This design was run with modified .lib files in place of the original ASAP7 PDK's. Gate delays, capacitances and power were changed (see the excerpt below), so these are not the results of the original ASAP7. The PDK's .lef, .gds and wire RC files are unchanged.

--- config.mk ---
export PLATFORM = asap7
export DESIGN_NAME = pc_unit_flat
export DESIGN_NICKNAME = d
export VERILOG_FILES = /design/src/rtl/pc_unit_pkg.sv /design/src/rtl/pc_unit_if.sv /design/src/rtl/pc_unit_return_stack.sv /design/src/rtl/pc_unit.sv /design/src/flat_wrapper.sv
export SDC_FILE = /design/constraint.sdc
export NUM_CORES = 1
export LEC_CHECK = 0
export BUFFER_PORTS_ARGS = -buffer_cell BUFx2_ASAP7_75t_R
export CAP_MARGIN = 20
export CORE_MARGIN = 2.5
export CORE_UTILIZATION = 40
export CORNER = WC
export CTS_CLUSTER_SIZE = 8
export DETAILED_ROUTE_END_ITERATION = 12
export PLACE_DENSITY = 0.68
export SLEW_MARGIN = 20
export SYNTH_ARGS = -nofsm -noshare
export SYNTH_HDL_FRONTEND = slang
export SYNTH_HIERARCHICAL = 1
export SYNTH_MINIMUM_KEEP_SIZE = 0
export SYNTH_SLANG_ARGS = --single-unit
export WC_NLDM_LIB_FILES = /design/modified/asap7sc7p5t_AO_RVT_SS_nldm_211120.lib /design/modified/asap7sc7p5t_INVBUF_RVT_SS_nldm_220122.lib /design/modified/asap7sc7p5t_OA_RVT_SS_nldm_211120.lib /design/modified/asap7sc7p5t_SIMPLE_RVT_SS_nldm_211120.lib /design/modified/asap7sc7p5t_SEQ_RVT_SS_nldm_220123.lib
--- constraint.sdc ---
# times in ps, capacitances in fF
create_clock -name clk -period 740 [get_ports clk]
set_input_delay 37 -clock clk [delete_from_list [all_inputs] [get_ports clk]]
set_output_delay 37 -clock clk [all_outputs]
set_load 2 [all_outputs]
--- src/rtl/pc_unit_pkg.sv ---
// Shared encodings for the program-counter unit: operations, branch conditions
// and the bit positions of the {Z, N, V} status word.
package pc_unit_pkg;

   typedef enum logic [2:0] {
      OP_HOLD  = 3'b000,
      OP_NEXT  = 3'b001,
      OP_BR    = 3'b010,
      OP_JR    = 3'b011,
      OP_CALL  = 3'b100,
      OP_CALLR = 3'b101,
      OP_RET   = 3'b110,
      OP_RSVD  = 3'b111
   } op_e;

   typedef enum logic [2:0] {
      COND_AL  = 3'b000,
      COND_EQ  = 3'b001,
      COND_NE  = 3'b010,
      COND_LT  = 3'b011,
      COND_LE  = 3'b100,
      COND_NV5 = 3'b101,
      COND_NV6 = 3'b110,
      COND_AL7 = 3'b111
   } cond_e;

   localparam int STATUS_Z = 2;
   localparam int STATUS_N = 1;
   localparam int STATUS_V = 0;

   function automatic logic condTrue(input logic [2:0] cond, input logic [2:0] status);
      logic z;
      logic lt;
      logic res;
      z  = status[STATUS_Z];
      lt = status[STATUS_N] ^ status[STATUS_V];
      case (cond)
         COND_AL, COND_AL7: res = 1'b1;
         COND_EQ:           res = z;
         COND_NE:           res = ~z;
         COND_LT:           res = lt;
         COND_LE:           res = z | lt;
         default:           res = 1'b0;
      endcase
      return res;
   endfunction

endpackage

--- src/rtl/pc_unit_if.sv ---
// Controller-facing bundle of the program-counter unit; the controller drives
// through the master modport and pc_unit consumes it through the slave modport.
interface pc_unit_if #(
   parameter int PC_W  = 8,
   parameter int CNT_W = 3
);
   logic            stall;
   logic [2:0]      op;
   logic [2:0]      cond;
   logic [2:0]      status;
   logic [PC_W-1:0] offset;
   logic [PC_W-1:0] rtarget;
   logic            clr_err;
   logic [PC_W-1:0] pc;
   logic            taken;
   logic [CNT_W-1:0] ras_count;
   logic            ras_full;
   logic            ras_empty;
   logic            ras_err;

   modport master (
      output stall, op, cond, status, offset, rtarget, clr_err,
      input  pc, taken, ras_count, ras_full, ras_empty, ras_err
   );

   modport slave (
      input  stall, op, cond, status, offset, rtarget, clr_err,
      output pc, taken, ras_count, ras_full, ras_empty, ras_err
   );
endinterface

--- src/rtl/pc_unit_return_stack.sv ---
// Circular return-address stack: a full push overwrites the oldest entry, an
// empty pop leaves state alone; both raise a sticky error flag.
module return_stack #(
   parameter  int W     = 8,
   parameter  int DEPTH = 4,
   localparam int CNT_W = $clog2(DEPTH + 1),
   localparam int PTR_W = $clog2(DEPTH)
) (
   input  logic             clk,
   input  logic             reset,
   input  logic             i_push,
   input  logic             i_pop,
   input  logic             i_clr,
   input  logic [W-1:0]     i_din,
   output logic [W-1:0]     o_dout,
   output logic [CNT_W-1:0] o_count,
   output logic             o_full,
   output logic             o_empty,
   output logic             o_err
);
   logic [W-1:0]     r_mem [DEPTH];
   logic [PTR_W-1:0] r_top;
   logic [CNT_W-1:0] r_count;
   logic             r_err;
   logic [PTR_W-1:0] w_topInc;
   logic [PTR_W-1:0] w_topDec;
   logic             w_full;
   logic             w_empty;
   logic             w_overflow;
   logic             w_underflow;

   assign w_full      = (r_count == CNT_W'(DEPTH));
   assign w_empty     = (r_count == '0);
   assign w_topInc    = (r_top == PTR_W'(DEPTH - 1)) ? '0 : r_top + PTR_W'(1);
   assign w_topDec    = (r_top == '0) ? PTR_W'(DEPTH - 1) : r_top - PTR_W'(1);
   assign w_overflow  = i_push & w_full;
   assign w_underflow = i_pop & w_empty;

   assign o_dout  = r_mem[w_topDec];
   assign o_count = r_count;
   assign o_full  = w_full;
   assign o_empty = w_empty;
   assign o_err   = r_err;

   // When full, r_top already points at the oldest entry, so a push overwrites it.
   always_ff @(posedge clk) begin
      if (i_push) begin
         r_mem[r_top] <= i_din;
      end
   end

   always_ff @(posedge clk or negedge reset) begin
      if (!reset) begin
         r_top   <= '0;
         r_count <= '0;
         r_err   <= 1'b0;
      end else begin
         if (i_push) begin
            r_top <= w_topInc;
            if (!w_full) begin
               r_count <= r_count + CNT_W'(1);
            end
         end else if (i_pop && !w_empty) begin
            r_top   <= w_topDec;
            r_count <= r_count - CNT_W'(1);
         end
         if (w_overflow || w_underflow) begin
            r_err <= 1'b1;
         end else if (i_clr) begin
            r_err <= 1'b0;
         end
      end
   end

endmodule

--- src/rtl/pc_unit.sv ---
// Program-counter unit: next-PC select, conditional branches, indirect jumps.
// The return-address stack exists only when PC_UNIT_RAS_EN is defined.
module pc_unit
   import pc_unit_pkg::*;
#(
   parameter int              PC_W      = 8,
   parameter int              RAS_DEPTH = 4,
   parameter logic [PC_W-1:0] RESET_PC  = '0
) (
   input  logic     clk,
   input  logic     reset,
   pc_unit_if.slave bus
);
   op_e             w_op;
   logic            w_condTrue;
   logic            w_taken;
   logic [PC_W-1:0] r_pc;
   logic [PC_W-1:0] w_pcNext;
   logic [PC_W-1:0] w_pcInc;
   logic [PC_W-1:0] w_pcRel;

   assign w_op       = op_e'(bus.op);
   assign w_condTrue = condTrue(bus.cond, bus.status);
   assign w_pcInc    = r_pc + PC_W'(1);
   assign w_pcRel    = r_pc + bus.offset;

`ifdef PC_UNIT_RAS_EN
   logic            w_push;
   logic            w_pop;
   logic            w_clr;
   logic            w_rasEmpty;
   logic [PC_W-1:0] w_rasDout;
`endif

   // Stall freezes everything, so all redirects and stack traffic sit under !stall.
   always_comb begin
      w_pcNext = r_pc;
      w_taken  = 1'b0;
`ifdef PC_UNIT_RAS_EN
      w_push   = 1'b0;
      w_pop    = 1'b0;
`endif
      if (!bus.stall) begin
         case (w_op)
            OP_NEXT: w_pcNext = w_pcInc;
            OP_BR: begin
               w_taken  = w_condTrue;
               w_pcNext = w_condTrue ? w_pcRel : w_pcInc;
            end
            OP_JR: begin
               w_taken  = 1'b1;
               w_pcNext = bus.rtarget;
            end
            OP_CALL: begin
               w_taken  = 1'b1;
               w_pcNext = w_pcRel;
`ifdef PC_UNIT_RAS_EN
               w_push   = 1'b1;
`endif
            end
            OP_CALLR: begin
               w_taken  = 1'b1;
               w_pcNext = bus.rtarget;
`ifdef PC_UNIT_RAS_EN
               w_push   = 1'b1;
`endif
            end
            OP_RET: begin
`ifdef PC_UNIT_RAS_EN
               w_pop    = 1'b1;
               w_taken  = ~w_rasEmpty;
               w_pcNext = w_rasEmpty ? w_pcInc : w_rasDout;
`else
               w_taken  = 1'b1;
               w_pcNext = bus.rtarget;
`endif
            end
            default: ;
         endcase
      end
   end

   always_ff @(posedge clk or negedge reset) begin
      if (!reset) begin
         r_pc <= RESET_PC;
      end else begin
         r_pc <= w_pcNext;
      end
   end

   assign bus.pc    = r_pc;
   assign bus.taken = w_taken;

`ifdef PC_UNIT_RAS_EN
   assign w_clr = bus.clr_err & ~bus.stall;

   return_stack #(
      .W     (PC_W),
      .DEPTH (RAS_DEPTH)
   ) u_ras (
      .clk     (clk),
      .reset   (reset),
      .i_push  (w_push),
      .i_pop   (w_pop),
      .i_clr   (w_clr),
      .i_din   (w_pcInc),
      .o_dout  (w_rasDout),
      .o_count (bus.ras_count),
      .o_full  (bus.ras_full),
      .o_empty (w_rasEmpty),
      .o_err   (bus.ras_err)
   );

   assign bus.ras_empty = w_rasEmpty;
`else
   logic w_unusedClr;
   assign w_unusedClr   = bus.clr_err;
   assign bus.ras_count = '0;
   assign bus.ras_full  = 1'b0;
   assign bus.ras_empty = 1'b1;
   assign bus.ras_err   = 1'b0;
`endif

endmodule

--- src/flat_wrapper.sv ---
// flat-port wrapper written by rule: the top's interface ports become plain ports
module pc_unit_flat import pc_unit_pkg::*;
#(
   parameter int              PC_W      = 8,
   parameter int              RAS_DEPTH = 4,
   parameter logic [PC_W-1:0] RESET_PC  = '0
)
  (clk, reset, bus_stall, bus_op, bus_cond, bus_status, bus_offset, bus_rtarget, bus_clr_err, bus_pc, bus_taken, bus_ras_count, bus_ras_full, bus_ras_empty, bus_ras_err);
  pc_unit_if #(.PC_W(PC_W), .CNT_W((3))) bus_i ();
  input  logic clk;
  input  logic reset;
  input wire logic [$bits(bus_i.stall)-1:0] bus_stall;
  input wire logic [$bits(bus_i.op)-1:0] bus_op;
  input wire logic [$bits(bus_i.cond)-1:0] bus_cond;
  input wire logic [$bits(bus_i.status)-1:0] bus_status;
  input wire logic [$bits(bus_i.offset)-1:0] bus_offset;
  input wire logic [$bits(bus_i.rtarget)-1:0] bus_rtarget;
  input wire logic [$bits(bus_i.clr_err)-1:0] bus_clr_err;
  output wire logic [$bits(bus_i.pc)-1:0] bus_pc;
  output wire logic [$bits(bus_i.taken)-1:0] bus_taken;
  output wire logic [$bits(bus_i.ras_count)-1:0] bus_ras_count;
  output wire logic [$bits(bus_i.ras_full)-1:0] bus_ras_full;
  output wire logic [$bits(bus_i.ras_empty)-1:0] bus_ras_empty;
  output wire logic [$bits(bus_i.ras_err)-1:0] bus_ras_err;
  assign bus_i.stall = bus_stall;
  assign bus_i.op = bus_op;
  assign bus_i.cond = bus_cond;
  assign bus_i.status = bus_status;
  assign bus_i.offset = bus_offset;
  assign bus_i.rtarget = bus_rtarget;
  assign bus_i.clr_err = bus_clr_err;
  assign bus_pc = bus_i.pc;
  assign bus_taken = bus_i.taken;
  assign bus_ras_count = bus_i.ras_count;
  assign bus_ras_full = bus_i.ras_full;
  assign bus_ras_empty = bus_i.ras_empty;
  assign bus_ras_err = bus_i.ras_err;
  pc_unit #(.PC_W(PC_W), .RAS_DEPTH(RAS_DEPTH), .RESET_PC(RESET_PC)) u_core (.clk(clk), .reset(reset), .bus(bus_i));
endmodule
--- asap7_excerpts/config.mk ---
# From asap7/config.mk (excerpt)
# A value set with ?= is a default, which the design's own settings replace.
export DONT_USE_CELLS          = *x1p*_ASAP7* *xp*_ASAP7*
export DONT_USE_CELLS          += SDF* ICG*
export MIN_ROUTING_LAYER       ?= M2
export MIN_CLK_ROUTING_LAYER   ?= M4
export MAX_ROUTING_LAYER       ?= M7
--- asap7_excerpts/tech.lef ---
# From asap7/lef/asap7_tech_1x_201209.lef (excerpt)
LAYER M2
  TYPE ROUTING ;
  DIRECTION HORIZONTAL ;
  WIDTH 0.018 ;
  PITCH 0.045 0.036 ;
END M2
LAYER M3
  TYPE ROUTING ;
  DIRECTION VERTICAL ;
  PITCH 0.036 ;
  WIDTH 0.018 ;
END M3
LAYER M4
  TYPE ROUTING ;
  DIRECTION HORIZONTAL ;
  PITCH 0.048 ;
  WIDTH 0.024 ;
END M4
LAYER M5
  TYPE ROUTING ;
  DIRECTION VERTICAL ;
  PITCH 0.048 ;
  WIDTH 0.024 ;
END M5
LAYER M6
  TYPE ROUTING ;
  DIRECTION HORIZONTAL ;
  PITCH 0.064 ;
  WIDTH 0.032 ;
END M6
LAYER M7
  TYPE ROUTING ;
  DIRECTION VERTICAL ;
  PITCH 0.064 ;
  WIDTH 0.032 ;
  TYPE ROUTING ;
  DIRECTION VERTICAL ;
END M7
# From asap7/lef/asap7sc7p5t_28_R_1x_220121a.lef (excerpt)
SITE asap7sc7p5t
  CLASS CORE ;
  SIZE 0.054 BY 0.270 ;
END asap7sc7p5t
--- asap7_excerpts/setRC.tcl ---
# From asap7/setRC.tcl (excerpt)
# kohm/um and fF/um, for estimates until the routed wires are extracted.
set_layer_rc -layer M2 -resistance 4.62311E-02 -capacitance 1.84542E-01
set_layer_rc -layer M3 -resistance 3.63251E-02 -capacitance 1.53955E-01
set_layer_rc -layer M4 -resistance 2.03083E-02 -capacitance 1.89434E-01
set_layer_rc -layer M5 -resistance 1.93005E-02 -capacitance 1.71593E-01
set_layer_rc -layer M6 -resistance 1.18619E-02 -capacitance 1.76146E-01
set_layer_rc -layer M7 -resistance 1.25311E-02 -capacitance 1.47030E-01
set_wire_rc -signal -resistance 3.23151E-02 -capacitance 1.73323E-01
set_wire_rc -clock -resistance 5.13971E-02 -capacitance 1.44549E-01
--- asap7_excerpts/modified/cells.lib ---
/* Modified .lib (not the original ASAP7 values) */
/* An excerpt, not the whole library; the values are the modified ones that the flow read. Cells:
   for some kinds of gate, the type with the most total area after synthesis of the first run. Some
   cells of the worst setup path after synthesis of the first run are included. Delay tables are
   given for some arcs of that path, cut to the rows and columns near its slews and loads. Of an
   arc's conditions, only those that set its delay on the path are kept. Further tables are
   examples, with their first few index points only. All files have the units and conditions of the
   first. Other cells, attributes and tables are omitted. */
/* /design/modified/asap7sc7p5t_AO_RVT_SS_nldm_211120.lib (modified) */
library (asap7sc7p5t_AO_RVT_SS_nldm_211120) {
  delay_model : table_lookup;
  capacitive_load_unit (1,ff);
  leakage_power_unit : "1pW";
  time_unit : "1ps";
  voltage_unit : "1V";
  nom_voltage : 0.63;
  lu_table_template (delay_template_7x7_x1) {
    variable_1 : input_net_transition;
    variable_2 : total_output_net_capacitance;
  }
  cell (AO22x1_ASAP7_75t_R) {
    area : 0.13122;
    leakage_power () {
      value : 739.959;
    }
    pin (Y) {
      direction : output;
      function : "(A1 * A2) + (B1 * B2)";
    }
    pin (A1) {
      direction : input;
      capacitance : 0.277932;
    }
    pin (A2) {
      direction : input;
      capacitance : 0.304543;
    }
    pin (B1) {
      direction : input;
      capacitance : 0.295848;
    }
    pin (B2) {
      direction : input;
      capacitance : 0.316305;
    }
  }
  cell (AO32x1_ASAP7_75t_R) {
    area : 0.11664;
    pin (Y) {
      direction : output;
      function : "(A1 * A2 * A3) + (B1 * B2)";
      timing () {
        related_pin : "A3";
        timing_sense : positive_unate;
        timing_type : combinational;
        when : "(A1 * A2 * B1 * !B2)";
        cell_rise (delay_template_7x7_x1) {
          index_1 ("5, 10, 20");
          index_2 ("0.72, 1.44");
          values ( \
            "39.3779, 46.3513", \
            "40.8143, 47.7881", \
            "43.3399, 50.3069" \
          );
        }
      }
    }
    pin (A1) {
      direction : input;
      capacitance : 0.373582;
    }
    pin (A2) {
      direction : input;
      capacitance : 0.306283;
    }
    pin (A3) {
      direction : input;
      capacitance : 0.344923;
    }
    pin (B1) {
      direction : input;
      capacitance : 0.332314;
    }
    pin (B2) {
      direction : input;
      capacitance : 0.298475;
    }
  }
}
/* /design/modified/asap7sc7p5t_INVBUF_RVT_SS_nldm_220122.lib (modified) */
library (asap7sc7p5t_INVBUF_RVT_SS_nldm_211120) {
  lu_table_template (delay_template_7x7_x1) {
    variable_1 : input_net_transition;
    variable_2 : total_output_net_capacitance;
  }
  cell (BUFx2_ASAP7_75t_R) {
    area : 0.0729;
    leakage_power () {
      value : 1301.27;
    }
    pin (Y) {
      direction : output;
      function : "A";
      timing () {
        related_pin : "A";
        timing_sense : positive_unate;
        timing_type : combinational;
        cell_rise (delay_template_7x7_x1) {
          index_1 ("20, 40");
          index_2 ("1.44, 2.88");
          values ( \
            "26.9073, 31.6534", \
            "33.0318, 37.7963" \
          );
        }
      }
    }
    pin (A) {
      direction : input;
      capacitance : 0.582475;
    }
  }
  cell (INVx1_ASAP7_75t_R) {
    area : 0.04374;
    leakage_power () {
      value : 353.579;
    }
    pin (Y) {
      direction : output;
      function : "!A";
    }
    pin (A) {
      direction : input;
      capacitance : 0.451437;
    }
  }
  cell (INVx2_ASAP7_75t_R) {
    area : 0.05832;
    pin (Y) {
      direction : output;
      function : "!A";
      timing () {
        related_pin : "A";
        timing_sense : negative_unate;
        timing_type : combinational;
        cell_fall (delay_template_7x7_x1) {
          index_1 ("10, 20, 40");
          index_2 ("1.44, 2.88");
          values ( \
            "8.32781, 11.4406", \
            "11.1487, 14.7804", \
            "15.0368, 20.0927" \
          );
        }
      }
    }
    pin (A) {
      direction : input;
      capacitance : 0.865301;
    }
  }
}
/* /design/modified/asap7sc7p5t_OA_RVT_SS_nldm_211120.lib (modified) */
library (asap7sc7p5t_OA_RVT_SS_nldm_211120) {
  lu_table_template (delay_template_7x7_x1) {
    variable_1 : input_net_transition;
    variable_2 : total_output_net_capacitance;
  }
  cell (OA21x2_ASAP7_75t_R) {
    area : 0.10206;
    leakage_power () {
      value : 1447.49;
    }
    pin (Y) {
      direction : output;
      function : "(A1 * B) + (A2 * B)";
      timing () {
        related_pin : "B";
        timing_sense : positive_unate;
        timing_type : combinational;
        when : "(A1 * !A2)";
        cell_rise (delay_template_7x7_x1) {
          index_1 ("10, 20, 40, 80");
          index_2 ("1.44, 2.88, 5.76");
          values ( \
            "48.4484, 57.0068, 72.0004", \
            "52.1522, 60.7271, 75.7251", \
            "59.4775, 68.0473, 83.0428", \
            "71.6936, 80.5132, 95.7852" \
          );
        }
      }
    }
    pin (A1) {
      direction : input;
      capacitance : 0.405274;
    }
    pin (A2) {
      direction : input;
      capacitance : 0.42891;
    }
    pin (B) {
      direction : input;
      capacitance : 0.41997;
    }
  }
}
/* /design/modified/asap7sc7p5t_SIMPLE_RVT_SS_nldm_211120.lib (modified) */
library (asap7sc7p5t_SIMPLE_RVT_SS_nldm_211120) {
  lu_table_template (delay_template_7x7_x1) {
    variable_1 : input_net_transition;
    variable_2 : total_output_net_capacitance;
  }
  power_lut_template (power_template_7x7_x1) {
    variable_1 : input_transition_time;
    variable_2 : total_output_net_capacitance;
  }
  cell (AND2x2_ASAP7_75t_R) {
    area : 0.08748;
    pin (Y) {
      direction : output;
      function : "(A * B)";
      timing () {
        related_pin : "A";
        timing_sense : positive_unate;
        timing_type : combinational;
        cell_fall (delay_template_7x7_x1) {
          index_1 ("5, 10, 20, 40");
          index_2 ("1.44, 2.88, 5.76");
          values ( \
            "31.2403, 36.2111, 44.633", \
            "32.9287, 37.9062, 46.3248", \
            "36.6487, 41.6379, 50.0578", \
            "44.427, 49.3975, 57.8505" \
          );
        }
      }
    }
    pin (A) {
      direction : input;
      capacitance : 0.420646;
    }
    pin (B) {
      direction : input;
      capacitance : 0.460965;
    }
  }
  cell (AND3x1_ASAP7_75t_R) {
    area : 0.08748;
    leakage_power () {
      value : 678.51;
    }
    pin (Y) {
      direction : output;
      function : "(A * B * C)";
      internal_power () {
        related_pin : "C";
        rise_power (power_template_7x7_x1) {
          index_1 ("5, 10, 20");
          index_2 ("0.72, 1.44, 2.88");
          values ( \
            "0.075117, 0.0779084, 0.0807786", \
            "0.0733244, 0.0760537, 0.078921", \
            "0.0708272, 0.0733838, 0.0761895" \
          );
        }
      }
    }
    pin (A) {
      direction : input;
      capacitance : 0.515748;
    }
    pin (B) {
      direction : input;
      capacitance : 0.480465;
    }
    pin (C) {
      direction : input;
      capacitance : 0.479722;
    }
  }
  cell (FAx1_ASAP7_75t_R) {
    area : 0.20412;
    pin (CON) {
      direction : output;
      function : "(!A * !B) + (!A * !CI) + (!B * !CI)";
      timing () {
        related_pin : "CI";
        timing_sense : negative_unate;
        timing_type : combinational;
        when : "(!A * B)";
        cell_rise (delay_template_7x7_x1) {
          index_1 ("10, 20, 40");
          index_2 ("0.72, 1.44");
          values ( \
            "44.5512, 59.0166", \
            "48.6596, 63.1356", \
            "58.0017, 72.2616" \
          );
        }
      }
    }
    pin (SN) {
      direction : output;
      function : "(A * B * !CI) + (A * !B * CI) + (!A * B * CI) + (!A * !B * !CI)";
    }
    pin (A) {
      direction : input;
      capacitance : 1.98408;
    }
    pin (B) {
      direction : input;
      capacitance : 2.17093;
    }
    pin (CI) {
      direction : input;
      capacitance : 1.6474;
    }
  }
  cell (MAJx2_ASAP7_75t_R) {
    area : 0.13122;
    leakage_power () {
      value : 1560.58;
    }
    pin (Y) {
      direction : output;
      function : "(A * B) + (A * C) + (B * C)";
    }
    pin (A) {
      direction : input;
      capacitance : 0.655938;
    }
    pin (B) {
      direction : input;
      capacitance : 1.23455;
    }
    pin (C) {
      direction : input;
      capacitance : 1.04149;
    }
  }
  cell (NAND2x1_ASAP7_75t_R) {
    area : 0.08748;
    leakage_power () {
      value : 836.318;
    }
    pin (Y) {
      direction : output;
      function : "(!A) + (!B)";
      timing () {
        related_pin : "A";
        timing_sense : negative_unate;
        timing_type : combinational;
        cell_rise (delay_template_7x7_x1) {
          index_1 ("5, 10");
          index_2 ("0.72, 1.44, 2.88");
          values ( \
            "16.7568, 22.0701, 32.4729", \
            "18.5974, 23.9564, 34.4023" \
          );
        }
      }
    }
    pin (A) {
      direction : input;
      capacitance : 0.758417;
    }
    pin (B) {
      direction : input;
      capacitance : 0.758044;
    }
  }
  cell (NOR3x2_ASAP7_75t_R) {
    area : 0.2916;
    leakage_power () {
      value : 2326.16;
    }
    pin (Y) {
      direction : output;
      function : "(!A * !B * !C)";
      timing () {
        related_pin : "A";
        timing_sense : negative_unate;
        timing_type : combinational;
        cell_rise (delay_template_7x7_x1) {
          index_1 ("5, 10");
          index_2 ("1.44, 2.88, 5.76");
          values ( \
            "17.9782, 24.114, 36.0501", \
            "19.3208, 25.5509, 37.4923" \
          );
        }
      }
    }
    pin (A) {
      direction : input;
      capacitance : 2.45337;
    }
    pin (B) {
      direction : input;
      capacitance : 2.38805;
    }
    pin (C) {
      direction : input;
      capacitance : 2.19541;
    }
  }
  cell (OR3x1_ASAP7_75t_R) {
    area : 0.08748;
    leakage_power () {
      value : 540.783;
    }
    pin (Y) {
      direction : output;
      function : "(A) + (B) + (C)";
    }
    pin (A) {
      direction : input;
      capacitance : 0.637048;
    }
    pin (B) {
      direction : input;
      capacitance : 0.592647;
    }
    pin (C) {
      direction : input;
      capacitance : 0.593252;
    }
  }
  cell (OR4x1_ASAP7_75t_R) {
    area : 0.10206;
    pin (Y) {
      direction : output;
      function : "(A) + (B) + (C) + (D)";
      timing () {
        related_pin : "B";
        timing_sense : positive_unate;
        timing_type : combinational;
        cell_rise (delay_template_7x7_x1) {
          index_1 ("20, 40");
          index_2 ("0.72, 1.44");
          values ( \
            "24.9531, 29.7617", \
            "30.8226, 35.6721" \
          );
        }
      }
    }
    pin (A) {
      direction : input;
      capacitance : 0.642626;
    }
    pin (B) {
      direction : input;
      capacitance : 0.591461;
    }
    pin (C) {
      direction : input;
      capacitance : 0.586789;
    }
    pin (D) {
      direction : input;
      capacitance : 0.608937;
    }
  }
  cell (TIEHIx1_ASAP7_75t_R) {
    area : 0.04374;
    leakage_power () {
      value : 0.82382;
    }
    pin (H) {
      direction : output;
      function : "1";
    }
  }
  cell (XNOR2x2_ASAP7_75t_R) {
    area : 0.16038;
    leakage_power () {
      value : 2131.97;
    }
    pin (Y) {
      direction : output;
      function : "(A * B) + (!A * !B)";
      timing () {
        related_pin : "B";
        timing_sense : negative_unate;
        timing_type : combinational;
        when : "!A";
        cell_rise (delay_template_7x7_x1) {
          index_1 ("10, 20, 40");
          index_2 ("1.44, 2.88");
          values ( \
            "64.4132, 72.1123", \
            "68.7679, 76.4551", \
            "77.0358, 84.7361" \
          );
        }
      }
      internal_power () {
        related_pin : "B";
        when : "!A";
        rise_power (power_template_7x7_x1) {
          index_1 ("5, 10");
          index_2 ("1.44, 2.88, 5.76");
          values ( \
            "0.296043, 0.300266, 0.304355", \
            "0.293334, 0.297469, 0.301573" \
          );
        }
      }
    }
    pin (A) {
      direction : input;
      capacitance : 1.0285;
    }
    pin (B) {
      direction : input;
      capacitance : 0.979022;
    }
  }
}
/* /design/modified/asap7sc7p5t_SEQ_RVT_SS_nldm_220123.lib (modified) */
library (asap7sc7p5t_SEQ_RVT_SS_nldm_220123) {
  lu_table_template (delay_template_7x7) {
    variable_1 : input_net_transition;
    variable_2 : total_output_net_capacitance;
  }
  power_lut_template (passive_power_template_7x1) {
    variable_1 : input_transition_time;
  }
  cell (DFFASRHQNx1_ASAP7_75t_R) {
    area : 0.37908;
    leakage_power () {
      value : 2002.19;
    }
    pin (QN) {
      direction : output;
      function : "IQN";
      timing () {
        related_pin : "CLK";
        timing_sense : non_unate;
        timing_type : rising_edge;
        cell_rise (delay_template_7x7) {
          index_1 ("5, 10, 20");
          index_2 ("0.72, 1.44");
          values ( \
            "110.854, 122.807", \
            "113.562, 125.536", \
            "119.028, 131.013" \
          );
        }
      }
    }
    pin (CLK) {
      direction : input;
      capacitance : 0.420963;
      internal_power () {
        when : "(!D * !RESETN * !SETN * !QN)";
        rise_power (passive_power_template_7x1) {
          index_1 ("5, 10");
          values ( \
            "0.197409, 0.195947" \
          );
        }
      }
    }
    pin (D) {
      direction : input;
      capacitance : 0.511977;
    }
    pin (RESETN) {
      direction : input;
      capacitance : 0.682904;
    }
    pin (SETN) {
      direction : input;
      capacitance : 0.995618;
    }
    ff (IQN,IQNN) {
      clear : "!SETN";
      clocked_on : "CLK";
      next_state : "!D";
      preset : "!RESETN";
    }
  }
}
# results with the modified .lib
-- The excerpt's cells in the synthesized netlist of the first run
- cells by type (cell type ; number ; area of all instances (µm²)):
    DFFASRHQNx1 ; 8 ; 3.033
    XNOR2x2 ; 9 ; 1.443
    AND3x1 ; 12 ; 1.050
    BUFx2 ; 14 ; 1.021
    OA21x2 ; 10 ; 1.021
    AO22x1 ; 6 ; 0.787
    NAND2x1 ; 9 ; 0.787
    OR3x1 ; 9 ; 0.787
    AND2x2 ; 7 ; 0.612
    INVx1 ; 13 ; 0.569
    AO32x1 ; 4 ; 0.467
    OR4x1 ; 4 ; 0.408
    MAJx2 ; 3 ; 0.394
    NOR3x2 ; 1 ; 0.292
    FAx1 ; 1 ; 0.204
    INVx2 ; 2 ; 0.117
    TIEHIx1 ; 1 ; 0.044
    other types (23) ; 56 ; 7.013
    total ; 169 ; 20.048

-- Slew, load and delay along the worst setup path after synthesis of the first run
Ideal clock, no wire load.
- kind: reg-to-reg
- clock arrival at the launching flip-flop: 0.0 ps
- arc by arc (cell type ; arc ; edge in and out ; input slew (ps) ; fanout ; load (fF) ; cell delay (ps)):
    DFFASRHQNx1 ; CLK to QN ; rise to rise ; 0.0 ; 1 ; 1.29 ; 117.5
    BUFx6f ; A to Y ; rise to rise ; 57.5 ; 9 ; 5.94 ; 36.7
    INVx2 ; A to Y ; rise to fall ; 19.5 ; 3 ; 2.70 ; 14.2
    AND2x2 ; A to Y ; fall to fall ; 15.3 ; 1 ; 1.65 ; 35.6
    FAx1 ; CI to CON ; fall to rise ; 17.3 ; 2 ; 1.43 ; 61.8
    XNOR2x2 ; B to Y ; rise to fall ; 111.3 ; 1 ; 0.88 ; 105.1
    XNOR2x2 ; B to Y ; fall to rise ; 25.2 ; 1 ; 0.42 ; 65.5
    OA21x2 ; B to Y ; rise to rise ; 22.8 ; 1 ; 0.42 ; 47.1
    OA21x2 ; B to Y ; rise to rise ; 20.6 ; 1 ; 0.58 ; 47.3
    OR4x1 ; B to Y ; rise to rise ; 20.3 ; 1 ; 0.34 ; 22.5
    AO32x1 ; A3 to Y ; rise to rise ; 11.3 ; 1 ; 0.58 ; 39.8
    BUFx2 ; A to Y ; rise to rise ; 25.0 ; 1 ; 0.51 ; 25.4
- arrival time: 618.6 ps
- required time: 691.5 ps
- path slack: 73.0 ps

# results with the modified .lib
==> results of run 1 <==
final timing paths:
| kind | end | slack [ps] | depth (start not counted) |
|---|---|---|---|
| max | u_core/bus.pc[2] | 105 | 9 |
| min | u_core/bus.pc[4] | 21 | 4 |
| max reg2reg | u_core/bus.pc[2] | 105 | 9 |
| min reg2reg | u_core/bus.pc[7] | 178 | 3 |
| max in group asynchronous | u_core/bus.pc[3] | 693 | 4 |
| min in group clk | u_core/bus.pc[7] | 24 | 4 |
cell usage in the layout (no fill, tap or decap), types with 5 or more instances in the layout:
master,count
AND2x2_ASAP7_75t_R,7
AND3x1_ASAP7_75t_R,12
AO21x1_ASAP7_75t_R,8
AO221x1_ASAP7_75t_R,5
AO22x1_ASAP7_75t_R,6
BUFx2_ASAP7_75t_R,45
DFFASRHQNx1_ASAP7_75t_R,8
INVx1_ASAP7_75t_R,13
NAND2x1_ASAP7_75t_R,9
OA211x2_ASAP7_75t_R,6
OA21x2_ASAP7_75t_R,10
OR3x1_ASAP7_75t_R,9
TIEHIx1_ASAP7_75t_R,9
TIELOx1_ASAP7_75t_R,5
XNOR2x2_ASAP7_75t_R,9
final cells by class:
type,instances,area [um^2],area share [%]
clock buffers,3,0.219,0.915
multi-input cells,127,14.8,62.1
inverters,15,0.685,2.87
well taps,50,1.46,6.10
flip-flops and latches,8,3.03,12.7
repair buffers,42,3.06,12.8
tie cells,14,0.612,2.56
routing by layer:
layer / up-vias / routed length, um / global-route usage, %
M1: 670 / - / -
M2: 879 / 194 / 8.66
M3: 106 / 243 / 7.95
M4: 19 / 57 / 1.96
M5: 0 / 24 / 1.65
M6: 0 / 0 / 0
M7: - / 0 / 0
critical path, cell delays in order (launching register included):
cell                     delay [ps]
DFFASRHQNx1_ASAP7_75t_R         135
INVx2_ASAP7_75t_R                18
AND2x2_ASAP7_75t_R               38
FAx1_ASAP7_75t_R                 69
XNOR2x2_ASAP7_75t_R             108
XNOR2x2_ASAP7_75t_R              66
OA21x2_ASAP7_75t_R               48
OA21x2_ASAP7_75t_R               49
OR4x1_ASAP7_75t_R                24
AO32x1_ASAP7_75t_R               41
power by group:
| group | internal [uW] | switching, uW | total [uW] |
|---|---|---|---|
| Sequential | 11.4 | 3.19 | 14.6 |
| Clock | 2.91 | 3.79 | 6.71 |
| Combinational | 22.1 | 23.5 | 45.7 |
| Total | 36.5 | 30.5 | 67.1 |
metrics by stage:
step	instances	area [um^2]	setup slack (ps)	hold WS, ps
CTS	258	23.8	104	0.0690
detailed placement	253	23.5	101	22.3
global route	259	23.9	90.4	18.5
global placement	253	23.5	111	21.8
floorplan	181	20.6	73.0	-4.52
finish	259	23.9	105	20.6
what timing repair did:
| item | CTS | global route |
|---|---|---|
| endpoints found under the setup margin | 0 | 0 |
| endpoints found under the hold margin | 8 | 4 |
| hold buffers | 2 | 1 |
cells by family (layout without fill, tap and decap cells):
family	after synthesis	count (layout)
flip-flops	8	8
AO/OA/AOI/OAI	55	55
XOR/XNOR	14	14
buffers and inverters	32	60
other	2	14
adder cells (fa/ha/maj)	4	4
AND/OR/NAND/NOR	54	54
==> impl_metrics.xml, run 1 <==
<?xml version="1.0" encoding="UTF-8"?>
<metrics>
  <group name="status">
    <metric name="outcome" unit="">finished clean</metric>
  </group>
  <group name="clock_tree">
    <metric name="cts_tree" unit="">done</metric>
    <metric name="tritoncts_num_sinks" unit="">8</metric>
    <metric name="ctsResizeCount" unit="">0</metric>
    <metric name="cts_root_buf" unit="">BUFx2_ASAP7_75t_R</metric>
    <metric name="post_cts.repair.setup_buffers" unit="">0</metric>
    <metric name="htreeDepth" unit="">1</metric>
    <metric name="clock_tree.buffer_depth" unit="">2</metric>
    <metric name="tritoncts.num_buffers" unit="">3</metric>
    <metric name="worstSkewPairLatency" unit="ps">52</metric>
    <metric name="register_clock_pin_slew_on_the_reported_worst_setup_and_hold_paths" unit="ps">25</metric>
  </group>
  <group name="floorplanning">
    <metric name="floorplan.rows" unit="">25</metric>
    <metric name="die_footprint" unit="um^2">146</metric>
    <metric name="core_area" unit="um^2">47.4</metric>
    <metric name="floorplan.die.width" unit="um">12.1</metric>
    <metric name="floorplan.die.height" unit="um">12.1</metric>
    <metric name="pin_count" unit="">44</metric>
    <metric name="initial_util" unit="%">42.3</metric>
  </group>
  <group name="synth">
    <metric name="synth_adder_area_share" unit="%">2.98</metric>
    <metric name="synth.top_cells.by_area" unit="">DFFASRHQNx1_ASAP7_75t_R (15%), XNOR2x2_ASAP7_75t_R (7.2%), AND3x1_ASAP7_75t_R (5.2%)</metric>
    <metric name="ys_dominant_reg_cell" unit="">DFFASRHQNx1_ASAP7_75t_R</metric>
    <metric name="synth-compound-area-share" unit="%">33.7</metric>
    <metric name="synth_comb_area_leader" unit="">compound AO/OA/AOI/OAI gates</metric>
    <metric name="synthCells" unit="">169</metric>
    <metric name="synth-xor-area-share" unit="%">11.3</metric>
    <metric name="synth-simple-area-share" unit="%">26.1</metric>
    <metric name="synth.largest_area_cell" unit="">DFFASRHQNx1_ASAP7_75t_R</metric>
    <metric name="synth_common_cells" unit="">BUFx2_ASAP7_75t_R (14), INVx1_ASAP7_75t_R (13), AND3x1_ASAP7_75t_R (12), OA21x2_ASAP7_75t_R (10)</metric>
    <metric name="post_synth_instance_area" unit="um^2">20.0</metric>
    <metric name="ys_seq_area_share" unit="%">15.1</metric>
    <metric name="synthMostInstantiatedCell" unit="">BUFx2_ASAP7_75t_R</metric>
    <metric name="number_of_register_bits_inferred_by_synthesis" unit="">8</metric>
    <metric name="ys.warnings.count" unit="">33</metric>
    <metric name="synth_top_cell_area_share" unit="%">15.1</metric>
    <metric name="syn-mean-instance-area" unit="um^2">0.119</metric>
    <metric name="synthArstFlopShare" unit="%">100</metric>
    <metric name="synth.distinct_cells" unit="">40</metric>
  </group>
  <group name="timing">
    <metric name="setup-tns-final" unit="ps">0</metric>
    <metric name="max-slew-margin-rel" unit="%">54.8</metric>
    <metric name="final_min_period_over_clock_period" unit="%">85.8</metric>
    <metric name="layout_min_cycle_time" unit="ps">635</metric>
    <metric name="fmax" unit="GHz">1.58</metric>
    <metric name="slew_violations" unit="">0</metric>
    <metric name="setup-violations-final" unit="">0</metric>
    <metric name="worst_pin_slew" unit="ps">144</metric>
    <metric name="clock_skew" unit="ps">3.72</metric>
    <metric name="hold_viol" unit="">0</metric>
    <metric name="grt_setup_unrepaired" unit="">false</metric>
  </group>
  <group name="layout">
    <metric name="flow.area_growth_from_synthesis" unit="%">19.3</metric>
    <metric name="layout-drive-gt1-share" unit="%">47.8</metric>
    <metric name="final_core_utilization" unit="%">50.5</metric>
    <metric name="largest_register_ffs" unit="">8</metric>
    <metric name="antenna_cells_inserted" unit="">0</metric>
    <metric name="finish.net_count" unit="">241</metric>
    <metric name="filler_cell_count" unit="">300</metric>
  </group>
  <group name="global_route">
    <metric name="grt_start_max_net_pins" unit="">11</metric>
    <metric name="grt_pass1_wl" unit="um">791</metric>
    <metric name="grt.overflow.total" unit="">0</metric>
    <metric name="vias_in_the_first_global_route" unit="">1553</metric>
    <metric name="globalRouteTotalUtil" unit="%">4.15</metric>
  </group>
  <group name="detailed_routing">
    <metric name="routed_wirelength" unit="um">519</metric>
    <metric name="remaining_drc_errors" unit="">0</metric>
    <metric name="drt_iter0_markers" unit="">39</metric>
    <metric name="route.antenna.remaining_nets" unit="">0</metric>
    <metric name="ratio_of_routed_vias_to_standard_cells" unit="">6.46</metric>
    <metric name="drt_pass1_iterations" unit="">4</metric>
    <metric name="routed_via_count" unit="">1674</metric>
    <metric name="detail_route.wl_per_cell" unit="um">2.00</metric>
  </group>
  <group name="critical_path">
    <metric name="endpoint_class_of_the_critical_path" unit="">flop</metric>
    <metric name="crit_required" unit="ps">753</metric>
    <metric name="criticalPathCategory" unit="">reg -&gt; reg</metric>
    <metric name="crit-reg2reg-launch" unit="">u_core/bus.pc[0]</metric>
    <metric name="timing.critical_path.arrival" unit="ps">648</metric>
    <metric name="cp_max_fo" unit="">3</metric>
    <metric name="kind_of_start_point_of_the_critical_path" unit="">flop</metric>
    <metric name="critPathLaunch" unit="">u_core/bus.pc[0]</metric>
  </group>
  <group name="power_and_ir_drop">
    <metric name="peakVddDrop" unit="mV">0.599</metric>
    <metric name="total_power" unit="uW">67.1</metric>
    <metric name="cellLeakagePower" unit="uW">0.125</metric>
    <metric name="cellPowerDensity" unit="mW/mm^2">2810</metric>
  </group>
  <group name="min_path">
    <metric name="hold_class" unit="">in -&gt; async</metric>
  </group>
  <group name="place">
    <metric name="post-dp-hpwl" unit="um">439</metric>
    <metric name="place.port_buffers" unit="">36</metric>
    <metric name="globalplace.congestion" unit="">0.525</metric>
  </group>
  <group name="run">
    <metric name="max-cap-violations" unit="">0</metric>
  </group>
</metrics>
(Power assumes the default switching activity.)
==> run 2, diff against run 1 <==
--- a/config.mk
+++ b/config.mk
@@ -5,7 +5,7 @@
 export SDC_FILE = /design/constraint.sdc
 export NUM_CORES = 1
 export LEC_CHECK = 0
-export BUFFER_PORTS_ARGS = -buffer_cell BUFx2_ASAP7_75t_R
+export BUFFER_PORTS_ARGS = -buffer_cell BUFx3_ASAP7_75t_R
 export CAP_MARGIN = 20
 export CORE_MARGIN = 2.5
 export CORE_UTILIZATION = 40
# results with the modified .lib
==> impl_metrics.xml, run 2 (synthesized netlist as in run 1, its figures left out) <==
<?xml version="1.0" encoding="UTF-8"?>
<metrics>
  <group name="detailed_routing">
    <metric name="routed_via_count" unit="">1720</metric>
    <metric name="drt_pass1_iterations" unit="">4</metric>
    <metric name="route.antenna.remaining_nets" unit="">0</metric>
    <metric name="detail_route.wl_per_cell" unit="um">1.94</metric>
    <metric name="ratio_of_routed_vias_to_standard_cells" unit="">6.64</metric>
    <metric name="routed_wirelength" unit="um">502</metric>
    <metric name="drt_iter0_markers" unit="">58</metric>
    <metric name="remaining_drc_errors" unit="">0</metric>
  </group>
  <group name="critical_path">
    <metric name="worst-r2r-setup-slack" unit="ps">114</metric>
    <metric name="endpoint_class_of_the_critical_path" unit="">flop</metric>
    <metric name="cp_max_fo" unit="">3</metric>
    <metric name="timing.critical_path.arrival" unit="ps">639</metric>
    <metric name="criticalPathCategory" unit="">reg -&gt; reg</metric>
    <metric name="kind_of_start_point_of_the_critical_path" unit="">flop</metric>
    <metric name="crit_required" unit="ps">753</metric>
  </group>
  <group name="floorplanning">
    <metric name="floorplan.rows" unit="">25</metric>
    <metric name="core_area" unit="um^2">47.4</metric>
    <metric name="pin_count" unit="">44</metric>
    <metric name="floorplan.die.height" unit="um">12.1</metric>
    <metric name="die_footprint" unit="um^2">146</metric>
    <metric name="initial_util" unit="%">42.3</metric>
    <metric name="floorplan.die.width" unit="um">12.1</metric>
  </group>
  <group name="timing">
    <metric name="slew_violations" unit="">0</metric>
    <metric name="clock_skew" unit="ps">3.85</metric>
    <metric name="setup-tns-final" unit="ps">0</metric>
    <metric name="fin_ws" unit="ps">114</metric>
    <metric name="layout_min_cycle_time" unit="ps">626</metric>
    <metric name="worst_pin_slew" unit="ps">135</metric>
    <metric name="final_min_period_over_clock_period" unit="%">84.5</metric>
    <metric name="max-slew-margin-rel" unit="%">57.7</metric>
    <metric name="grt_setup_unrepaired" unit="">false</metric>
    <metric name="setup-violations-final" unit="">0</metric>
    <metric name="hold_viol" unit="">0</metric>
    <metric name="fmax" unit="GHz">1.60</metric>
  </group>
  <group name="layout">
    <metric name="layout-drive-gt1-share" unit="%">47.8</metric>
    <metric name="mostFrequentLayoutCell" unit="">BUFx3_ASAP7_75t_R</metric>
    <metric name="flow.area_growth_from_synthesis" unit="%">21.9</metric>
    <metric name="antenna_cells_inserted" unit="">0</metric>
    <metric name="finish.net_count" unit="">241</metric>
    <metric name="cell_count_final_fillers_out" unit="">259</metric>
    <metric name="mostFrequentLayoutCells" unit="">BUFx3_ASAP7_75t_R (36), INVx1_ASAP7_75t_R (13), AND3x1_ASAP7_75t_R (12)</metric>
    <metric name="filler_cell_count" unit="">295</metric>
    <metric name="largest_register_ffs" unit="">8</metric>
  </group>
  <group name="place">
    <metric name="post-dp-hpwl" unit="um">425</metric>
    <metric name="place.port_buffers" unit="">36</metric>
    <metric name="dpl.cell_count" unit="">253</metric>
    <metric name="globalplace.congestion" unit="">0.526</metric>
    <metric name="pre_cts_ws" unit="ps">110</metric>
  </group>
  <group name="clock_tree">
    <metric name="register_clock_pin_slew_on_the_reported_worst_setup_and_hold_paths" unit="ps">24</metric>
    <metric name="cts_tree" unit="">done</metric>
    <metric name="cts_root_buf" unit="">BUFx2_ASAP7_75t_R</metric>
    <metric name="htreeDepth" unit="">1</metric>
    <metric name="post_cts.repair.setup_buffers" unit="">0</metric>
    <metric name="worstSkewPairLatency" unit="ps">52</metric>
    <metric name="tritoncts_num_sinks" unit="">8</metric>
    <metric name="clock_tree.buffer_depth" unit="">2</metric>
    <metric name="tritoncts.num_buffers" unit="">3</metric>
    <metric name="postCtsHoldBufs" unit="">3</metric>
    <metric name="ctsResizeCount" unit="">0</metric>
  </group>
  <group name="power_and_ir_drop">
    <metric name="internal_power" unit="uW">37.9</metric>
    <metric name="total_power" unit="uW">68.4</metric>
    <metric name="seq_power_share" unit="%">21.4</metric>
    <metric name="comb_power_share" unit="%">68.9</metric>
    <metric name="peakVddDrop" unit="mV">0.496</metric>
    <metric name="total_switching_power" unit="uW">30.3</metric>
    <metric name="cellLeakagePower" unit="uW">0.137</metric>
    <metric name="sw_frac_of_total" unit="%">44.3</metric>
    <metric name="cellPowerDensity" unit="mW/mm^2">2800</metric>
    <metric name="clkPwrFrac" unit="%">9.8</metric>
  </group>
  <group name="global_route">
    <metric name="vias_in_the_first_global_route" unit="">1506</metric>
    <metric name="globalRouteTotalUtil" unit="%">4.03</metric>
    <metric name="grt.overflow.total" unit="">0</metric>
    <metric name="grt_pass1_wl" unit="um">766</metric>
    <metric name="grt_start_max_net_pins" unit="">11</metric>
  </group>
  <group name="min_path">
    <metric name="hold_class" unit="">in -&gt; async</metric>
  </group>
  <group name="run">
    <metric name="max-cap-violations" unit="">0</metric>
  </group>
  <group name="status">
    <metric name="outcome" unit="">finished clean</metric>
  </group>
</metrics>
[run 2: changes by cell type in the layout (fill, tap and decap cells not counted)]
| cell | delta |
|---|---|
| BUFx2_ASAP7_75t_R | -36 |
| BUFx3_ASAP7_75t_R | +36 |
[run 2: area by class of cell]
| class | count | area, um^2 | area share, % |
|---|---|---|---|
| clock buffer | 3 | 0.219 | 0.895 |
| inverter | 15 | 0.685 | 2.80 |
| multi-input combinational | 127 | 14.8 | 60.7 |
| sequential | 8 | 3.03 | 12.4 |
| tap | 50 | 1.46 | 5.97 |
| tie | 14 | 0.612 | 2.51 |
| timing repair buffer | 42 | 3.59 | 14.7 |
[run 2: critical path, cell delays in order, from the launching register on]
cell and delay [ps]:
DFFASRHQNx1_ASAP7_75t_R 134, INVx2_ASAP7_75t_R 19, AND2x2_ASAP7_75t_R 37, FAx1_ASAP7_75t_R 64
XNOR2x2_ASAP7_75t_R 106, XNOR2x2_ASAP7_75t_R 66, OA21x2_ASAP7_75t_R 48, OA21x2_ASAP7_75t_R 48
OR4x1_ASAP7_75t_R 24, AO32x1_ASAP7_75t_R 41
[run 2: worst paths after layout]
kind,endpoint,start,cells past startpoint
worst max-delay path,u_core/bus.pc[2],u_core/bus.pc[0],9
worst min-delay path,u_core/bus.pc[4],reset,4
worst max register to register,u_core/bus.pc[2],u_core/bus.pc[0],9
worst min register to register,u_core/bus.pc[7],u_core/bus.pc[7],3
max in group asynchronous,u_core/bus.pc[3],reset,4
min in group clk,u_core/bus.pc[7],bus_rtarget[7],4
[run 2: per-layer routing]
| layer | vias up | global-route usage (%) | wire [um] |
|---|---|---|---|
| M1 | 671 | - | - |
| M2 | 909 | 8.82 | 185 |
| M3 | 114 | 7.11 | 225 |
| M4 | 26 | 2.23 | 66 |
| M5 | 0 | 1.56 | 25 |
| M6 | 0 | 0 | 0 |
| M7 | - | 0 | 0 |
[run 2: per-stage QoR]
step	hold WS, ps	utilization (%)	area (um^2)
2_1_floorplan	-4.52	-	20.6
3_3_place_gp	16.8	50.6	24.0
3_5_place_dp	16.7	50.6	24.0
4_1_cts	19.8	51.6	24.4
5_1_grt	18.0	51.6	24.4
6_report	19.9	51.6	24.4
[run 2: power by group through the flow]
stage          registers (uW)  clock network, uW  logic (uW)
2_1_floorplan            14.1                  0        38.8
3_3_place_gp             14.8                  0        47.0
3_5_place_dp             14.8                  0        47.0
4_1_cts                  14.7               6.75        47.4
5_1_grt                  14.8               7.24        49.6
6_report                 14.6               6.67        47.1
